The PDK used here is IHP SG13G2 with a modified .lib file: the timing, capacitance and power values were changed, while the .lef, .gds and wire RC files are unchanged. All results below are for the modified .lib, and differ from what the original PDK gives.

[src/rtl/lay2_seq.sv]
// Frame sequencer around the second network layer: gathers a 4-word float32
// vector, fires the layer, waits for its result (with a watchdog) and hands it on.
module lay2_seq #(
  parameter logic [7:0]  TIMEOUT = 8'd64,
  parameter logic [31:0] THRESH  = 32'h3F000000
) (
  input  logic        clk,
  input  logic        rst_n,
  input  logic        in_valid,
  output logic        in_ready,
  input  logic [31:0] in_data,
  output logic        lay_en,
  output logic [31:0] lay_x0,
  output logic [31:0] lay_x1,
  output logic [31:0] lay_x2,
  output logic [31:0] lay_x3,
  input  logic        lay_valid,
  input  logic [31:0] lay_y,
  output logic        out_valid,
  input  logic        out_ready,
  output logic [31:0] out_y,
  output logic        out_class,
  output logic        out_timeout,
  output logic        busy,
  output logic [7:0]  frame_cnt
);

  typedef enum logic [1:0] {
    S_COLLECT,
    S_FIRE,
    S_WAIT,
    S_OUT
  } state_t;

  state_t      state;
  logic [1:0]  idx;
  logic [7:0]  wdog;
  logic [31:0] x_q [4];
  logic        above_thresh;

  assign in_ready = (state == S_COLLECT);

  // Sign bit set (including -0.0) never classifies; magnitude compare is valid
  // because THRESH is positive.
  assign above_thresh = !lay_y[31] && (lay_y[30:0] >= THRESH[30:0]);

  assign lay_x0 = x_q[0];
  assign lay_x1 = x_q[1];
  assign lay_x2 = x_q[2];
  assign lay_x3 = x_q[3];

  // NOTE: all state uses non-blocking assignments so every register samples
  // the pre-edge values, independent of statement order.
  always_ff @(posedge clk or posedge rst_n) begin
    if (rst_n) begin
      state       <= S_COLLECT;
      idx         <= 2'd0;
      wdog        <= 8'd0;
      lay_en      <= 1'b0;
      out_valid   <= 1'b0;
      out_y       <= 32'd0;
      out_class   <= 1'b0;
      out_timeout <= 1'b0;
      busy        <= 1'b0;
      frame_cnt   <= 8'd0;
      // NOTE: the operand array is reset because it drives visible outputs
      // that must read 0 after reset; a pure storage RAM would not need this.
      for (int i = 0; i < 4; i++) x_q[i] <= 32'd0;
    end else begin
      case (state)
        S_COLLECT: begin
          if (in_valid) begin
            x_q[idx] <= in_data;
            idx      <= idx + 2'd1;
            if (idx == 2'd3) begin
              state  <= S_FIRE;
              lay_en <= 1'b1;
              busy   <= 1'b1;
            end
          end
        end
        S_FIRE: begin
          lay_en <= 1'b0;
          wdog   <= TIMEOUT;
          state  <= S_WAIT;
        end
        S_WAIT: begin
          if (lay_valid) begin
            out_y       <= lay_y;
            out_class   <= above_thresh;
            out_timeout <= 1'b0;
            out_valid   <= 1'b1;
            state       <= S_OUT;
          end else if (wdog == 8'd0) begin
            out_y       <= 32'd0;
            out_class   <= 1'b0;
            out_timeout <= 1'b1;
            out_valid   <= 1'b1;
            state       <= S_OUT;
          end else begin
            wdog <= wdog - 8'd1;
          end
        end
        S_OUT: begin
          if (out_ready) begin
            out_valid <= 1'b0;
            frame_cnt <= frame_cnt + 8'd1;
            busy      <= 1'b0;
            state     <= S_COLLECT;
          end
        end
        default: state <= S_COLLECT;
      endcase
    end
  end

endmodule

[config.mk]
export PLATFORM = ihp-sg13g2
export DESIGN_NAME = lay2_seq
export DESIGN_NICKNAME = d
export VERILOG_FILES = /design/src/rtl/lay2_seq.sv
export SDC_FILE = /design/constraint.sdc
export NUM_CORES = 1
export LEC_CHECK = 0
export CORE_UTILIZATION = 50
export DETAILED_ROUTE_END_ITERATION = 6
export DONT_BUFFER_PORTS = 1
export LIB_FILES = /design/modified/sg13g2_stdcell_typ_1p20V_25C.lib
export PLACE_DENSITY = 0.69
export RECOVER_POWER = 100
export SLEW_MARGIN = 20
export SYNTH_ARGS = -nofsm -noshare
export SYNTH_HDL_FRONTEND = slang
export SYNTH_SLANG_ARGS = --single-unit
[constraint.sdc]
create_clock -name clk -period 3.2 [get_ports clk]
set_input_delay 0.64 -clock clk [delete_from_list [all_inputs] [get_ports clk]]
set_output_delay 0.64 -clock clk [all_outputs]
set_load 0.05 [all_outputs]
[ihp-sg13g2_excerpts/config.mk]
# From ihp-sg13g2/config.mk (excerpt)
# A value set with ?= is a default, which the design's own settings replace.
export DONT_USE_CELLS += \
sg13g2_lgcp_1 \
sg13g2_sighold \
sg13g2_slgcp_1 \
sg13g2_dfrbp_2
export CORE_MARGIN ?= 17.5
export PLACE_DENSITY ?= 0.65
export MIN_ROUTING_LAYER    ?= Metal2
export MAX_ROUTING_LAYER    ?= Metal5
[ihp-sg13g2_excerpts/tech.lef]
# From ihp-sg13g2/lef/sg13g2_tech.lef (excerpt)
LAYER Metal2
  TYPE ROUTING ;
  DIRECTION VERTICAL ;
  PITCH 0.48 ;
  WIDTH 0.20 ;
END Metal2
LAYER Metal3
  TYPE ROUTING ;
  DIRECTION HORIZONTAL ;
  PITCH 0.42 ;
  WIDTH 0.20 ;
END Metal3
LAYER Metal4
  TYPE ROUTING ;
  DIRECTION VERTICAL ;
  PITCH 0.48 ;
  WIDTH 0.20 ;
END Metal4
LAYER Metal5
  TYPE ROUTING ;
  DIRECTION HORIZONTAL ;
  PITCH 0.42 ;
  WIDTH 0.20 ;
END Metal5
# From ihp-sg13g2/lef/sg13g2_stdcell.lef (excerpt)
SITE CoreSite
  CLASS CORE ;
  SIZE 0.48 BY 3.78 ;
END CoreSite
[ihp-sg13g2_excerpts/setRC.tcl]
# From ihp-sg13g2/setRC.tcl (excerpt)
# kohm/um and pF/um, for estimates until the routed wires are extracted.
set_layer_rc -layer Metal2 -resistance 2.53519E-03 -capacitance 1.69121E-04
set_layer_rc -layer Metal3 -resistance 1.54329E-03 -capacitance 1.82832E-04
set_layer_rc -layer Metal4 -resistance 6.31424E-04 -capacitance 1.66454E-04
set_layer_rc -layer Metal5 -resistance 6.84051E-04 -capacitance 8.57431E-05
set_wire_rc -signal -resistance 2.07259E-03 -capacitance 1.73072E-04
set_wire_rc -clock -resistance 2.48603E-03 -capacitance 1.44812E-04
[ihp-sg13g2_excerpts/modified/cells.lib]
/* Modified .lib (not the original IHP SG13G2 values) */
/* An excerpt, not the whole library; the values are the modified ones that the flow read. Cells:
   for some kinds of gate, the type with the most total area after synthesis of the first run. It
   also covers part of the worst setup path after synthesis of the first run. Delay tables are given
   for some arcs of that path, cut to the rows and columns near its slews and loads. Of an arc's
   conditions, only those that set its delay on the path are kept. Further tables are examples, with
   their first few index points only. Other cells, attributes and tables are omitted. */
/* /design/modified/sg13g2_stdcell_typ_1p20V_25C.lib (modified) */
library (sg13g2_stdcell_typ_1p20V_25C) {
  delay_model : table_lookup;
  capacitive_load_unit (1,pf);
  leakage_power_unit : "1pW";
  time_unit : "1ns";
  voltage_unit : "1V";
  nom_voltage : 1.2;
  power_lut_template (POWER_7x7ds1) {
    variable_1 : input_transition_time;
    variable_2 : total_output_net_capacitance;
  }
  lu_table_template (TIMING_DELAY_7x7ds1) {
    variable_1 : input_net_transition;
    variable_2 : total_output_net_capacitance;
  }
  power_lut_template (passive_POWER_7x1ds1) {
    variable_1 : input_transition_time;
  }
  cell (sg13g2_a21o_1) {
    area : 12.7008;
    cell_leakage_power : 188.372;
    pin (X) {
      direction : "output";
      function : "((A1*A2)+B1)";
      internal_power () {
        related_pin : "B1";
        rise_power (POWER_7x7ds1) {
          index_1 ("0.0186, 0.0966, 0.174");
          index_2 ("0.001, 0.0234");
          values ( \
            "0.00472872, 0.00504358", \
            "0.00445935, 0.00472656", \
            "0.00446471, 0.00464266" \
          );
        }
      }
    }
    pin (A1) {
      direction : "input";
      capacitance : 0.00187513;
    }
    pin (A2) {
      direction : "input";
      capacitance : 0.00193706;
    }
    pin (B1) {
      direction : "input";
      capacitance : 0.00181582;
    }
  }
  cell (sg13g2_a221oi_1) {
    area : 14.5152;
    pin (Y) {
      direction : "output";
      function : "!((A1*A2)+(B1*B2)+C1)";
      timing () {
        related_pin : "A2";
        timing_sense : negative_unate;
        timing_type : combinational;
        when : "(A1 * B1 * !B2 * !C1)";
        cell_rise (TIMING_DELAY_7x7ds1) {
          index_1 ("0.0186, 0.0966");
          index_2 ("0.001, 0.0234, 0.039");
          values ( \
            "0.11269, 0.302365, 0.432734", \
            "0.141444, 0.332313, 0.462878" \
          );
        }
      }
    }
    pin (A1) {
      direction : "input";
      capacitance : 0.00204692;
    }
    pin (A2) {
      direction : "input";
      capacitance : 0.0020717;
    }
    pin (B1) {
      direction : "input";
      capacitance : 0.00201793;
    }
    pin (B2) {
      direction : "input";
      capacitance : 0.00208421;
    }
    pin (C1) {
      direction : "input";
      capacitance : 0.00197057;
    }
  }
  cell (sg13g2_and2_1) {
    area : 9.072;
    cell_leakage_power : 180.269;
    pin (X) {
      direction : "output";
      function : "(A*B)";
      timing () {
        related_pin : "A";
        timing_sense : positive_unate;
        timing_type : combinational;
        cell_rise (TIMING_DELAY_7x7ds1) {
          index_1 ("0.0186, 0.0966, 0.174");
          index_2 ("0.001, 0.0234, 0.039");
          values ( \
            "0.0470712, 0.0959082, 0.126937", \
            "0.0699259, 0.119454, 0.150429", \
            "0.0849238, 0.135038, 0.166174" \
          );
        }
      }
    }
    pin (A) {
      direction : "input";
      capacitance : 0.0020849;
    }
    pin (B) {
      direction : "input";
      capacitance : 0.00207962;
    }
  }
  cell (sg13g2_buf_8) {
    area : 23.5872;
    cell_leakage_power : 755.032;
    pin (X) {
      direction : "output";
      function : "A";
      timing () {
        related_pin : "A";
        timing_sense : positive_unate;
        timing_type : combinational;
        cell_rise (TIMING_DELAY_7x7ds1) {
          index_1 ("0.0186, 0.0966, 0.174");
          index_2 ("0.001, 0.1872");
          values ( \
            "0.0497247, 0.114553", \
            "0.0833739, 0.149249", \
            "0.105266, 0.172888" \
          );
        }
      }
    }
    pin (A) {
      direction : "input";
      capacitance : 0.00899407;
    }
  }
  cell (sg13g2_dfrbpq_1) {
    area : 48.9888;
    cell_leakage_power : 490.095;
    pin (Q) {
      direction : "output";
      function : "IQ";
      timing () {
        related_pin : "CLK";
        timing_sense : non_unate;
        timing_type : rising_edge;
        cell_rise (TIMING_DELAY_7x7ds1) {
          index_1 ("0.0186, 0.0966, 0.174");
          index_2 ("0.001, 0.0234, 0.039");
          values ( \
            "0.132865, 0.188323, 0.225141", \
            "0.164801, 0.220747, 0.257664", \
            "0.186619, 0.242462, 0.27937" \
          );
        }
      }
    }
    pin (CLK) {
      direction : "input";
      capacitance : 0.00216035;
      internal_power () {
        rise_power (passive_POWER_7x1ds1) {
          index_1 ("0.0186, 0.0966");
          values ( \
            "0.00673855, 0.0065029" \
          );
        }
      }
    }
    pin (D) {
      direction : "input";
      capacitance : 0.0011073;
    }
    pin (RESET_B) {
      direction : "input";
      capacitance : 0.00396759;
    }
    ff (IQ,IQN) {
      clear : "RESET_B'";
      clocked_on : "CLK";
      next_state : "D";
    }
  }
  cell (sg13g2_inv_1) {
    area : 5.4432;
    cell_leakage_power : 51.0326;
    pin (Y) {
      direction : "output";
      function : "!(A)";
      timing () {
        related_pin : "A";
        timing_sense : negative_unate;
        timing_type : combinational;
        cell_rise (TIMING_DELAY_7x7ds1) {
          index_1 ("0.0186, 0.0966, 0.174");
          index_2 ("0.001, 0.0234, 0.039");
          values ( \
            "0.0141896, 0.0585789, 0.0884145", \
            "0.027485, 0.0878915, 0.118916", \
            "0.0341269, 0.111111, 0.145754" \
          );
        }
      }
    }
    pin (A) {
      direction : "input";
      capacitance : 0.00249468;
    }
  }
  cell (sg13g2_mux2_1) {
    area : 18.144;
    cell_leakage_power : 209.388;
    pin (X) {
      direction : "output";
      function : "(!S*A0)+(S*A1)";
      timing () {
        related_pin : "A0";
        timing_sense : positive_unate;
        timing_type : combinational;
        cell_rise (TIMING_DELAY_7x7ds1) {
          index_1 ("0.0186, 0.0966");
          index_2 ("0.001, 0.0234, 0.039");
          values ( \
            "0.0707639, 0.134018, 0.173778", \
            "0.102573, 0.166126, 0.205972" \
          );
        }
      }
      internal_power () {
        related_pin : "S";
        rise_power (POWER_7x7ds1) {
          index_1 ("0.0186, 0.0966, 0.174");
          index_2 ("0.001, 0.0234");
          values ( \
            "0.00608144, 0.00633644", \
            "0.00602024, 0.00626231", \
            "0.00599933, 0.00619397" \
          );
        }
      }
    }
    pin (A0) {
      direction : "input";
      capacitance : 0.00255811;
    }
    pin (A1) {
      direction : "input";
      capacitance : 0.00265384;
    }
    pin (S) {
      direction : "input";
      capacitance : 0.00464629;
    }
  }
  cell (sg13g2_nand2_1) {
    area : 7.2576;
    pin (Y) {
      direction : "output";
      function : "!(A*B)";
      timing () {
        related_pin : "B";
        timing_sense : negative_unate;
        timing_type : combinational;
        cell_fall (TIMING_DELAY_7x7ds1) {
          index_1 ("0.174, 0.3294");
          index_2 ("0.001, 0.0234");
          values ( \
            "0.07693, 0.204213", \
            "0.0960264, 0.257489" \
          );
        }
      }
    }
    pin (A) {
      direction : "input";
      capacitance : 0.0023376;
    }
    pin (B) {
      direction : "input";
      capacitance : 0.00241228;
    }
  }
  cell (sg13g2_nand3_1) {
    area : 9.072;
    cell_leakage_power : 83.6974;
    pin (Y) {
      direction : "output";
      function : "!(A*B*C)";
    }
    pin (A) {
      direction : "input";
      capacitance : 0.00233261;
    }
    pin (B) {
      direction : "input";
      capacitance : 0.00243769;
    }
    pin (C) {
      direction : "input";
      capacitance : 0.00241313;
    }
  }
  cell (sg13g2_nor4_2) {
    area : 21.7728;
    cell_leakage_power : 181.577;
    pin (Y) {
      direction : "output";
      function : "!(A+B+C+D)";
      timing () {
        related_pin : "D";
        timing_sense : negative_unate;
        timing_type : combinational;
        cell_rise (TIMING_DELAY_7x7ds1) {
          index_1 ("0.0186, 0.0966, 0.174");
          index_2 ("0.001, 0.0468, 0.078");
          values ( \
            "0.0691151, 0.377305, 0.582334", \
            "0.0960563, 0.405739, 0.611561", \
            "0.115895, 0.436048, 0.64167" \
          );
        }
      }
    }
    pin (A) {
      direction : "input";
      capacitance : 0.00472228;
    }
    pin (B) {
      direction : "input";
      capacitance : 0.00468807;
    }
    pin (C) {
      direction : "input";
      capacitance : 0.00465109;
    }
    pin (D) {
      direction : "input";
      capacitance : 0.00453786;
    }
  }
  cell (sg13g2_o21ai_1) {
    area : 9.072;
    cell_leakage_power : 96.2464;
    pin (Y) {
      direction : "output";
      function : "!((A1+A2)*B1)";
      timing () {
        related_pin : "A1";
        timing_sense : negative_unate;
        timing_type : combinational;
        cell_rise (TIMING_DELAY_7x7ds1) {
          index_1 ("0.0186, 0.0966");
          index_2 ("0.001, 0.0234, 0.039");
          values ( \
            "0.0521364, 0.174429, 0.258168", \
            "0.0743717, 0.199705, 0.283664" \
          );
        }
      }
    }
    pin (A1) {
      direction : "input";
      capacitance : 0.00279839;
    }
    pin (A2) {
      direction : "input";
      capacitance : 0.0027727;
    }
    pin (B1) {
      direction : "input";
      capacitance : 0.00266399;
    }
  }
  cell (sg13g2_or3_2) {
    area : 14.5152;
    cell_leakage_power : 119.269;
    pin (X) {
      direction : "output";
      function : "(A+B+C)";
      timing () {
        related_pin : "C";
        timing_sense : positive_unate;
        timing_type : combinational;
        cell_fall (TIMING_DELAY_7x7ds1) {
          index_1 ("0.0186, 0.0966, 0.174");
          index_2 ("0.001, 0.0468");
          values ( \
            "0.135378, 0.219196", \
            "0.162772, 0.246414", \
            "0.187784, 0.272219" \
          );
        }
      }
    }
    pin (A) {
      direction : "input";
      capacitance : 0.00193927;
    }
    pin (B) {
      direction : "input";
      capacitance : 0.00189116;
    }
    pin (C) {
      direction : "input";
      capacitance : 0.00179753;
    }
  }
  cell (sg13g2_xnor2_1) {
    area : 14.5152;
    cell_leakage_power : 151.918;
    pin (Y) {
      direction : "output";
      function : "!(A^B)";
      timing () {
        related_pin : "A";
        timing_sense : non_unate;
        timing_type : combinational;
        cell_rise (TIMING_DELAY_7x7ds1) {
          index_1 ("0.0186, 0.0966");
          index_2 ("0.001, 0.0234, 0.039");
          values ( \
            "0.0429729, 0.147268, 0.218314", \
            "0.0647309, 0.172681, 0.244014" \
          );
        }
      }
    }
    pin (A) {
      direction : "input";
      capacitance : 0.0047223;
    }
    pin (B) {
      direction : "input";
      capacitance : 0.00427418;
    }
  }
}
The following results are with the modified .lib, not the original.
Word-level counts from Yosys, hierarchy flattened

Cells that the tools add are included.

Add/sub/neg operators: 3
$mul: 0
Divide/modulo/power cells: 0
Magnitude comparators: 3
Equal/unequal tests: 10
Shifts and indexed selects: 0
Mux-type cells: 25
Bitwise logic cells: 1
Reductions and logical operators: 18

Operators by type and width:

| kind                                                        | number |
|---|---|
| bitwise mux 128 bit                                         | 1 |
| two-way mux 32 bit                                          | 3 |
| demux 32 bit (select 2 bit)                                 | 1 |
| >= comparator 31 x 30 -> 1 bit (second input constant)      | 1 |
| two-way mux 8 bit                                           | 2 |
| one-hot mux 8 bit (2 select lines)                          | 1 |
| two-way mux 2 bit                                           | 5 |
| nonzero test 2 bit                                          | 5 |
| AND reduction 3 bit                                         | 3 |
| adder 8 x 1 -> 8 bit (second input constant)                | 1 |
| logical NOT 8 bit                                           | 1 |
| two-way mux 1 bit                                           | 8 |
| inequality test 2 bit (second input constant)               | 4 |
| one-hot mux 2 bit (4 select lines)                          | 1 |
| AND reduction 4 bit                                         | 2 |
| subtractor 8 x 1 -> 8 bit (second input constant)           | 1 |
| equality test 2 bit (second input constant)                 | 3 |
| one-hot mux 1 bit (2 select lines)                          | 3 |
| AND reduction 2 bit                                         | 3 |
| >= comparator 3 bit (second input constant)                 | 1 |
| less-than comparator 3 x 1 -> 1 bit (second input constant) | 1 |
| inequality test 3 bit (second input constant)               | 1 |
| NOT 2 -> 3 bit                                              | 1 |
| adder 2 x 1 -> 2 bit (second input constant)                | 1 |
| other kinds (5)                                             | 6 |

Register bits: 185
Latch bits: 0
Memory bits (writable): 0
ROM bits: 0
Output and inout bits: 174
Memories kept: 0

Longest topological paths before layout

Gate-level depths: netlist of the first run.

Word-level depth: 6
Depth in mapped cells: 8
Mapped depth without buffers: 4

Worst setup path after synthesis of the first run

No wires, ideal clock.

Path type: input port to flip-flop
Start: input lay_valid
End: register wdog[4]
Library setup time: 0.115 ns
Data arrival time: 1.133 ns
Slack: 1.952 ns
Stages: 4
Buffers on the path: 0
Cells stage by stage: nor4_2 -> nand2_1 -> or3_2 -> a221oi_1

Cells in the longest elaborated chain, start to end: 2

Ends and longest elaborated chain:

| what                            | RTL line | text |
|---|---|---|
| start: declaration              | 17       | `input logic lay_valid,` |
| inequality test 2 bit (no line) | n/a      |  |
| AND reduction 3 bit (no line)   | n/a      |  |
| end signal: assignment          | 101      | `wdog <= wdog - 8'd1;` |
| end: declaration                | 37       | `logic [7:0] wdog;` |

Every way passes these cells.
A chain may end at the register's enable or synchronous reset.

Worst setup path after layout of the first run

Start: register state[0]
End: register x_q, in the netlist lay_x0[26]

Cells in the longest elaborated chain, start to end: 2

Ends and longest elaborated chain:

| what                           | RTL line | text |
|---|---|---|
| start: declaration             | 35       | `state_t state;` |
| start signal: assignment       | 56       | `state <= S_COLLECT;` |
| start signal: assignment       | 76       | `state <= S_FIRE;` |
| start signal: assignment       | 85       | `state <= S_WAIT;` |
| logical NOT 2 bit              | n/a      |  |
| named net in_ready             | 10       | `output logic in_ready,` |
| AND reduction 2 bit (no line)  | n/a      |  |
| end signal: indexed assignment | 73       | `x_q[idx] <= in_data;` |
| end: declaration               | 38       | `logic [31:0] x_q [4];` |

The timed path passes the listed nets, and every way through them passes these cells.

Cells and area after synthesis of the first run, for the excerpt's cell types

Cells by type:

| cell                          | number | area (um^2) |
|---|---|---|
| dfrbpq_1                      | 185    | 9062.9 |
| mux2_1                        | 128    | 2322.4 |
| a21o_1                        | 33     | 419.1 |
| and2_1                        | 36     | 326.6 |
| buf_8                         | 7      | 165.1 |
| xnor2_1                       | 8      | 116.1 |
| nand3_1                       | 11     | 99.8 |
| nand2_1                       | 9      | 65.3 |
| nor4_2                        | 3      | 65.3 |
| o21ai_1                       | 7      | 63.5 |
| inv_1                         | 11     | 59.9 |
| a221oi_1                      | 1      | 14.5 |
| or3_2                         | 1      | 14.5 |
| types not in the excerpt (22) | 68     | 820.0 |
| all cells                     | 508    | 13615.2 |

Cell delays on the worst setup path before layout of the first run

No wires, ideal clock.

Path type: input port to flip-flop
Arrival at the input port: 0.6400 ns

Arc by arc:

| cell     | arc     | transitions  | slew at the input (ns) | fanout | load (pF) | cell delay (ns) | arrival at the output (ns) |
|---|---|---|---|---|---|---|---|
| nor4_2   | D to Y  | fall to rise | 0.0000                 | 5      | 0.0122    | 0.1377          | 0.7777 |
| nand2_1  | B to Y  | rise to fall | 0.1825                 | 1      | 0.0017    | 0.0821          | 0.8599 |
| or3_2    | C to X  | fall to fall | 0.0446                 | 2      | 0.0047    | 0.1512          | 1.0111 |
| a221oi_1 | A2 to Y | fall to rise | 0.0400                 | 1      | 0.0011    | 0.1214          | 1.1325 |

Data arrival time: 1.1325 ns
Data required time: 3.0847 ns
Slack: 1.9522 ns

The following results are with the modified .lib, not the original.
==> results of run 1 <==
-- path summary, 6_finish.rpt --
| check | from | endpoint | slack [ns] |
|---|---|---|---|
| min in group asynchronous | rst_n | out_y[19] | 0.47 |
| worst min-delay path | idx[0] | idx[0] | 0.26 |
| max in group asynchronous | rst_n | lay_x3[26] | 1.78 |
| worst max register to register | state[0] | lay_x0[26] | 0.86 |
| worst min register to register | idx[0] | idx[0] | 0.26 |
| worst max-delay path | state[0] | lay_x0[26] | 0.86 |
-- metal layers --
metal,global-route usage (%),vias up
Metal1,-,2093
Metal2,19.5,2065
Metal3,15.4,28
Metal4,0,0
Metal5,0,-
-- kinds of logic after synthesis --
group | Yosys count
and+or+nand+nor | 94
DFF | 185
xor gates and xnor gates | 10
muxes | 129
buffers and inverters | 41
AOI/OAI and AO/OA | 49
-- power by group through the flow --
stage	clock network [µW]	registers, µW	logic [µW]
4_1_cts	2000	5000	790
2_1_floorplan	0	4670	721
3_5_place_dp	0	4990	799
6_report	1980	4960	780
3_3_place_gp	0	4990	736
5_1_grt	2090	5070	886
-- state kept, by name (all words and copies together) (netlist names), 2 cells and up --
register and count:
lay_x2 32, out_y 32, lay_x3 32, lay_x1 32, wdog 8, state 2, lay_x0 32, idx 2
frame_cnt 8
-- final cells by class --
cell class / count / area, µm² / share of cell area (%)
sequential: 185 / 9060 / 60.2
inverter: 11 / 59.9 / 0.397
clock buffer: 56 / 1550 / 10.3
multi-input combinational: 282 / 3940 / 26.2
timing repair buffer: 61 / 443 / 2.94
-- cell usage in the layout, fill, tap and decap left out, types with 5 or more instances in the layout --
| master | instances |
|---|---|
| buf_8 | 33 |
| nor2_1 | 7 |
| nor2b_1 | 5 |
| nand3_1 | 11 |
| inv_1 | 11 |
| a21oi_1 | 6 |
| o21ai_1 | 7 |
| nand2_1 | 9 |
| mux2_1 | 128 |
| and2_1 | 36 |
| a21o_1 | 33 |
| xnor2_1 | 8 |
| buf_16 | 16 |
| buf_1 | 68 |
| nand4_1 | 9 |
| dfrbpq_1 | 185 |
-- Yosys cell counts --
cell type  instances  area share (%)
buf_8              7             1.2
buf_16             3             1.0
nor2_1             6            0.32
xnor2_1            8            0.85
dfrbpq_1         185              67
buf_4              6            0.64
mux2_2             1            0.15
o21ai_1            7            0.47
a22oi_1            2            0.16
nor3_2             1            0.12
mux2_1           128              17
a21oi_2            1            0.11
or3_2              1            0.11
nor2b_1            5            0.33
and2_1            36             2.4
or2_1              1           0.067
nand2b_1           2            0.13
a21oi_1            5            0.33
a221oi_1           1            0.11
a21o_1            33             3.1
inv_1             11            0.44
nor2_2             1           0.080
and4_1             1            0.11
and3_1             2            0.19
nor3_1             2            0.13
nand3_1           11            0.73
nand4_1            9            0.72
buf_1              6            0.32
nand2_1            9            0.48
nor4_2             3            0.48
nand3b_1           2            0.19
nor4_1             1           0.080
nand2b_2           1            0.11
buf_2              8            0.53
xor2_1             2            0.21
-- metrics by stage --
step | setup slack (ns) | cell area (µm²) | std cells
after floorplan | 0.718 | 13600 | 508
after global placement | 1.38 | 13600 | 539
after detailed placement | 1.32 | 13600 | 539
after CTS | 1.31 | 15100 | 595
after global routing | 0.610 | 15100 | 595
final | 0.864 | 15100 | 595
-- worst reg2reg max path: stages (launching register included) --
cell      delay [ns]
dfrbpq_1        0.19
nor2_1          0.60
nand2_1         0.22
nor3_1          0.51
buf_1           0.27
buf_1           0.24
mux2_1          0.19
==> results.py, run 1 <==
metrics = {
    "layout": {
        "antennaDiodeCount": 0,
        "nets": 659,
        "drive_gt1_share_pct": 8.74,
        "final_util_pct": 56.3,
        "area_growth_pct": 10.6,
        "fill_cells": 1305,
    },
    "sta": {
        "fanout_violations": 1,
        "slew_headroom_pct": 69.6,
        "finalMaxSlewViolations": 0,
        "setup_violations": 0,
        "setup_tns_ns": 0,
        "timing.fmax_mhz": 428,
        "hold_slack_ns": 0.258,
        "worst_clock_skew_ns": 0.00441,
        "hold_viol": 0,
        "rsz0062_at_grt": "false",
        "tightest_slew_ns": 0.761,
        "fin_crit_ns": 2.34,
        "min_period_over_period_pct": 73.0,
    },
    "global_routing": {
        "track_usage_pct": 8.66,
        "grt_pass1_wl_mm": 38.4,
        "grt.overflow.total": 0,
        "grt_pass1_vias": 4701,
        "antenna_found_initial": 0,
        "grt_start_max_net_pins": 17,
    },
    "worst_setup_path": {
        "cp.required_ns": 3.42,
        "crit_top_cell": "buf_1",
        "path_class": "reg -> reg",
        "r2r_cells": 6,
        "crit_path_end_kind": "flip-flop",
        "crit_family": "simple AND/OR/NAND/NOR gates",
        "cp_num_buf_inv": 2,
        "cp_slowest_cell": "nor2_1",
        "start_kind": "flip-flop",
        "cp_max_fo": 8,
        "path_cells": "nor2_1 -> nand2_1 -> nor3_1 -> buf_1 -> buf_1 -> mux2_1",
        "critPathArrivalTime_ns": 2.56,
        "cp_slowest_stage_delay_ns": 0.60,
        "crit_cells": 6,
    },
    "placement": {
        "dp_hpwl_mm": 20.6,
        "port_buffers": 0,
        "finalWeightedCongestion": 0.588,
    },
    "pwr": {
        "power_frac_seq_pct": 64.3,
        "p_sw_uw": 3150,
        "internal-power_uw": 4570,
        "leakage_uw": 0.645,
        "clockPowerShare_pct": 25.6,
        "switching_share_pct": 40.8,
        "max-vdd-ir-drop_mv": 4.36,
        "combPwrFrac_pct": 10.1,
        "power_density_nw_per_um2": 512,
        "finalPower_uw": 7720,
    },
    "clock_tree": {
        "h-tree-depth": 5,
        "cts_setup_buffers": 0,
        "cts_resized": 0,
        "cts.sinks": 185,
        "cts-root-buf": "buf_8",
        "cts_buffers": 49,
        "ctsLongestPathBuffers": 3,
        "clk_pin_slew_ns": 0.02,
        "clkLatencyLatePin_ns": 0.33,
        "ctsHoldBuffers": 0,
        "cts_tree": "built",
    },
    "logic_synthesis": {
        "synth_simple_gate_area_share_pct": 6.77,
        "synth_seq_area_share_pct": 66.6,
        "syn_nets": 577,
        "postSynthCellCount": 508,
        "syn_area_per_cell_um2": 26.8,
        "ys_seq_elements": 185,
        "synth_warnings": 1,
        "synth_compound_area_share_pct": 4.25,
        "synth.cell_area_um2": 13600,
        "yosysUniqueCellTypes": 35,
        "synth.area.mux_share_pct": 17.2,
        "synth-xor-area-share_pct": 1.07,
        "synth_comb_area_leader": "multiplexers",
    },
    "min_path": {
        "whs_path_depth": 1,
        "min_path_type": "reg -> reg",
    },
    "die": {
        "dieWidth_um": 200,
        "io_pins": 243,
        "start_util_pct": 50.9,
        "rows": 43,
        "core_area_um2": 26800,
        "taps": 0,
        "dieArea_um2": 40000,
        "dieHeight_um": 200,
    },
    "drt": {
        "vias": 4186,
        "drc": 0,
        "wl_metal4_um": 144,
        "viasPerCell": 7.04,
        "routedWlPerCell_um": 44.0,
        "ant_nets": 0,
        "wl_metal2_mm": 12.7,
        "top_layer": "Metal4",
        "drt_iter0_drc": 274,
        "wl_metal3_mm": 13.3,
        "firstDrtPassIters": 4,
        "wirelength_mm": 26.2,
    },
    "outcome": {
        "violations": "max-fanout violations",
        "status": "complete, but fails checks",
    },
    "job": {
        "cap_violations": 0,
    },
}
Note: power is estimated with default switching activity, not from simulation.
==> run 2: changes to the inputs <==
Clock period 3.2 ns to 2.4 ns, I/O delays scaled along.
The following results are with the modified .lib, not the original.
==> results.py, run 2 (synthesis gave the netlist of run 1 again) <==
metrics = {
    "layout": {
        "antennaDiodeCount": 0,
        "area_growth_pct": 10.8,
        "final_cell_mix": "dfrbpq_1, mux2_1, buf_1",
        "drive_gt1_share_pct": 9.06,
        "nets": 660,
        "final_util_pct": 56.4,
        "fill_cells": 1282,
        "layout_commonest_cell": "dfrbpq_1",
    },
    "placement": {
        "port_buffers": 0,
        "finalWeightedCongestion": 0.562,
        "dp_hpwl_mm": 21.0,
    },
    "pwr": {
        "clockPowerShare_pct": 25.6,
        "leakage_uw": 0.647,
        "p_sw_uw": 4210,
        "power_density_nw_per_um2": 683,
        "max-vdd-ir-drop_mv": 8.15,
        "combPwrFrac_pct": 10.2,
        "internal-power_uw": 6100,
        "power_frac_seq_pct": 64.2,
        "switching_share_pct": 40.8,
    },
    "sta": {
        "tightest_slew_ns": 0.397,
        "rsz0062_at_grt": "false",
        "setup_violations": 0,
        "min_period_over_period_pct": 70.7,
        "slew_headroom_pct": 84.2,
        "worst_clock_skew_ns": 0.00609,
        "finalMaxSlewViolations": 0,
        "fanout_violations": 1,
        "setup_tns_ns": 0,
        "hold_viol": 0,
        "fin_crit_ns": 1.70,
        "timing.fmax_mhz": 590,
    },
    "job": {
        "cap_violations": 0,
    },
    "worst_setup_path": {
        "cp_slowest_stage_delay_ns": 0.31,
        "cp_max_fo": 8,
        "path_class": "reg -> reg",
        "cp.required_ns": 2.62,
        "cp_slowest_cell": "nor2_2",
        "crit_family": "simple AND/OR/NAND/NOR gates",
        "critPathArrivalTime_ns": 1.92,
        "start_kind": "flip-flop",
        "cp_num_buf_inv": 2,
        "worstReg2RegStart": "state[0]",
        "crit_top_cell": "buf_1",
        "crit_path_end_kind": "flip-flop",
        "path_cells": "nor2_2 -> nand3_1 -> nor2_1 -> buf_1 -> buf_1 -> mux2_1",
        "startpoint": "state[0]",
    },
    "min_path": {
        "min_path_type": "reg -> reg",
        "hold_path.startpoint": "wdog[7]",
    },
    "global_routing": {
        "grt_pass1_wl_mm": 38.8,
        "track_usage_pct": 8.80,
        "grt_start_max_net_pins": 17,
        "grt_pass1_vias": 4528,
        "antenna_found_initial": 0,
        "grt.overflow.total": 0,
    },
    "clock_tree": {
        "clkLatencyLatePin_ns": 0.33,
        "cts.sinks": 185,
        "clk_pin_slew_ns": 0.02,
        "cts_buffers": 49,
        "ctsLongestPathBuffers": 3,
        "cts_tree": "built",
        "h-tree-depth": 5,
        "ctsHoldBuffers": 0,
        "cts-root-buf": "buf_8",
        "cts_setup_buffers": 0,
        "cts_resized": 0,
    },
    "outcome": {
        "status": "complete, but fails checks",
        "violations": "max-fanout violations",
    },
    "die": {
        "dieWidth_um": 200,
        "dieArea_um2": 40000,
        "dieHeight_um": 200,
        "rows": 43,
        "taps": 0,
        "start_util_pct": 50.9,
        "io_pins": 243,
        "core_area_um2": 26800,
    },
    "drt": {
        "drc": 0,
        "wl_metal4_um": 302,
        "wirelength_mm": 26.7,
        "wl_metal2_mm": 13.3,
        "routedWlPerCell_um": 44.9,
        "wl_metal3_mm": 13.1,
        "drt_iter0_drc": 204,
        "firstDrtPassIters": 4,
        "vias": 4240,
        "ant_nets": 0,
        "viasPerCell": 7.11,
    },
}
run 2: cell count changes in the layout (fill, tap and decap cells not counted), sizes merged:
cell	before	now
buf	117	118
run 2: layout make-up:
type	count	area, µm²	share of cell area (%)
inverter	11	59.9	0.397
sequential	185	9060	60.1
clock buffer	56	1550	10.3
timing repair buffer	62	450	2.98
multi-input combinational	282	3960	26.2
run 2: path summary, 6_finish.rpt:
kind / to / slack (ns) / cells after the start
max: lay_x1[24] / 0.70 / 6
min: wdog[7] / 0.26 / 1
max reg2reg: lay_x1[24] / 0.70 / 6
min reg2reg: wdog[7] / 0.26 / 1
max in group asynchronous: lay_x0[5] / 1.35 / 5
min in group asynchronous: out_y[16] / 0.38 / 1
run 2: worst reg2reg max path, stage delays in order, from the launching register on:
cell	delay, ns
dfrbpq_1	0.16
nor2_2	0.31
nand3_1	0.19
nor2_1	0.26
buf_1	0.25
buf_1	0.23
mux2_1	0.18
run 2: metrics by stage:
step	hold WS [ns]	cells	worst slack (ns)	area [µm²]	power, µW
after floorplan	0.223	508	0.0776	13600	7190
after global placement	0.240	540	0.845	13600	7650
after detailed placement	0.251	540	0.781	13600	7730
after CTS	0.237	596	0.745	15100	10400
after global routing	0.231	596	0.496	15100	10700
final	0.255	596	0.704	15100	10300
run 2: metal layers:
layer	GRT usage, %	vias to the layer above	share of wire [%]
Metal2	20.6	2087	50
Metal1	-	2093	-
Metal5	0	-	0
Metal3	15.1	60	49
Metal4	0	0	1.1
run 2: power by group through the flow:
stage               sequential, µW  clock [µW]  combinational, µW
floorplan                     6230           0                961
global placement              6670           0                983
detailed placement            6670           0               1060
CTS                           6680        2670               1060
global route                  6770        2800               1180
finish                        6620        2640               1050
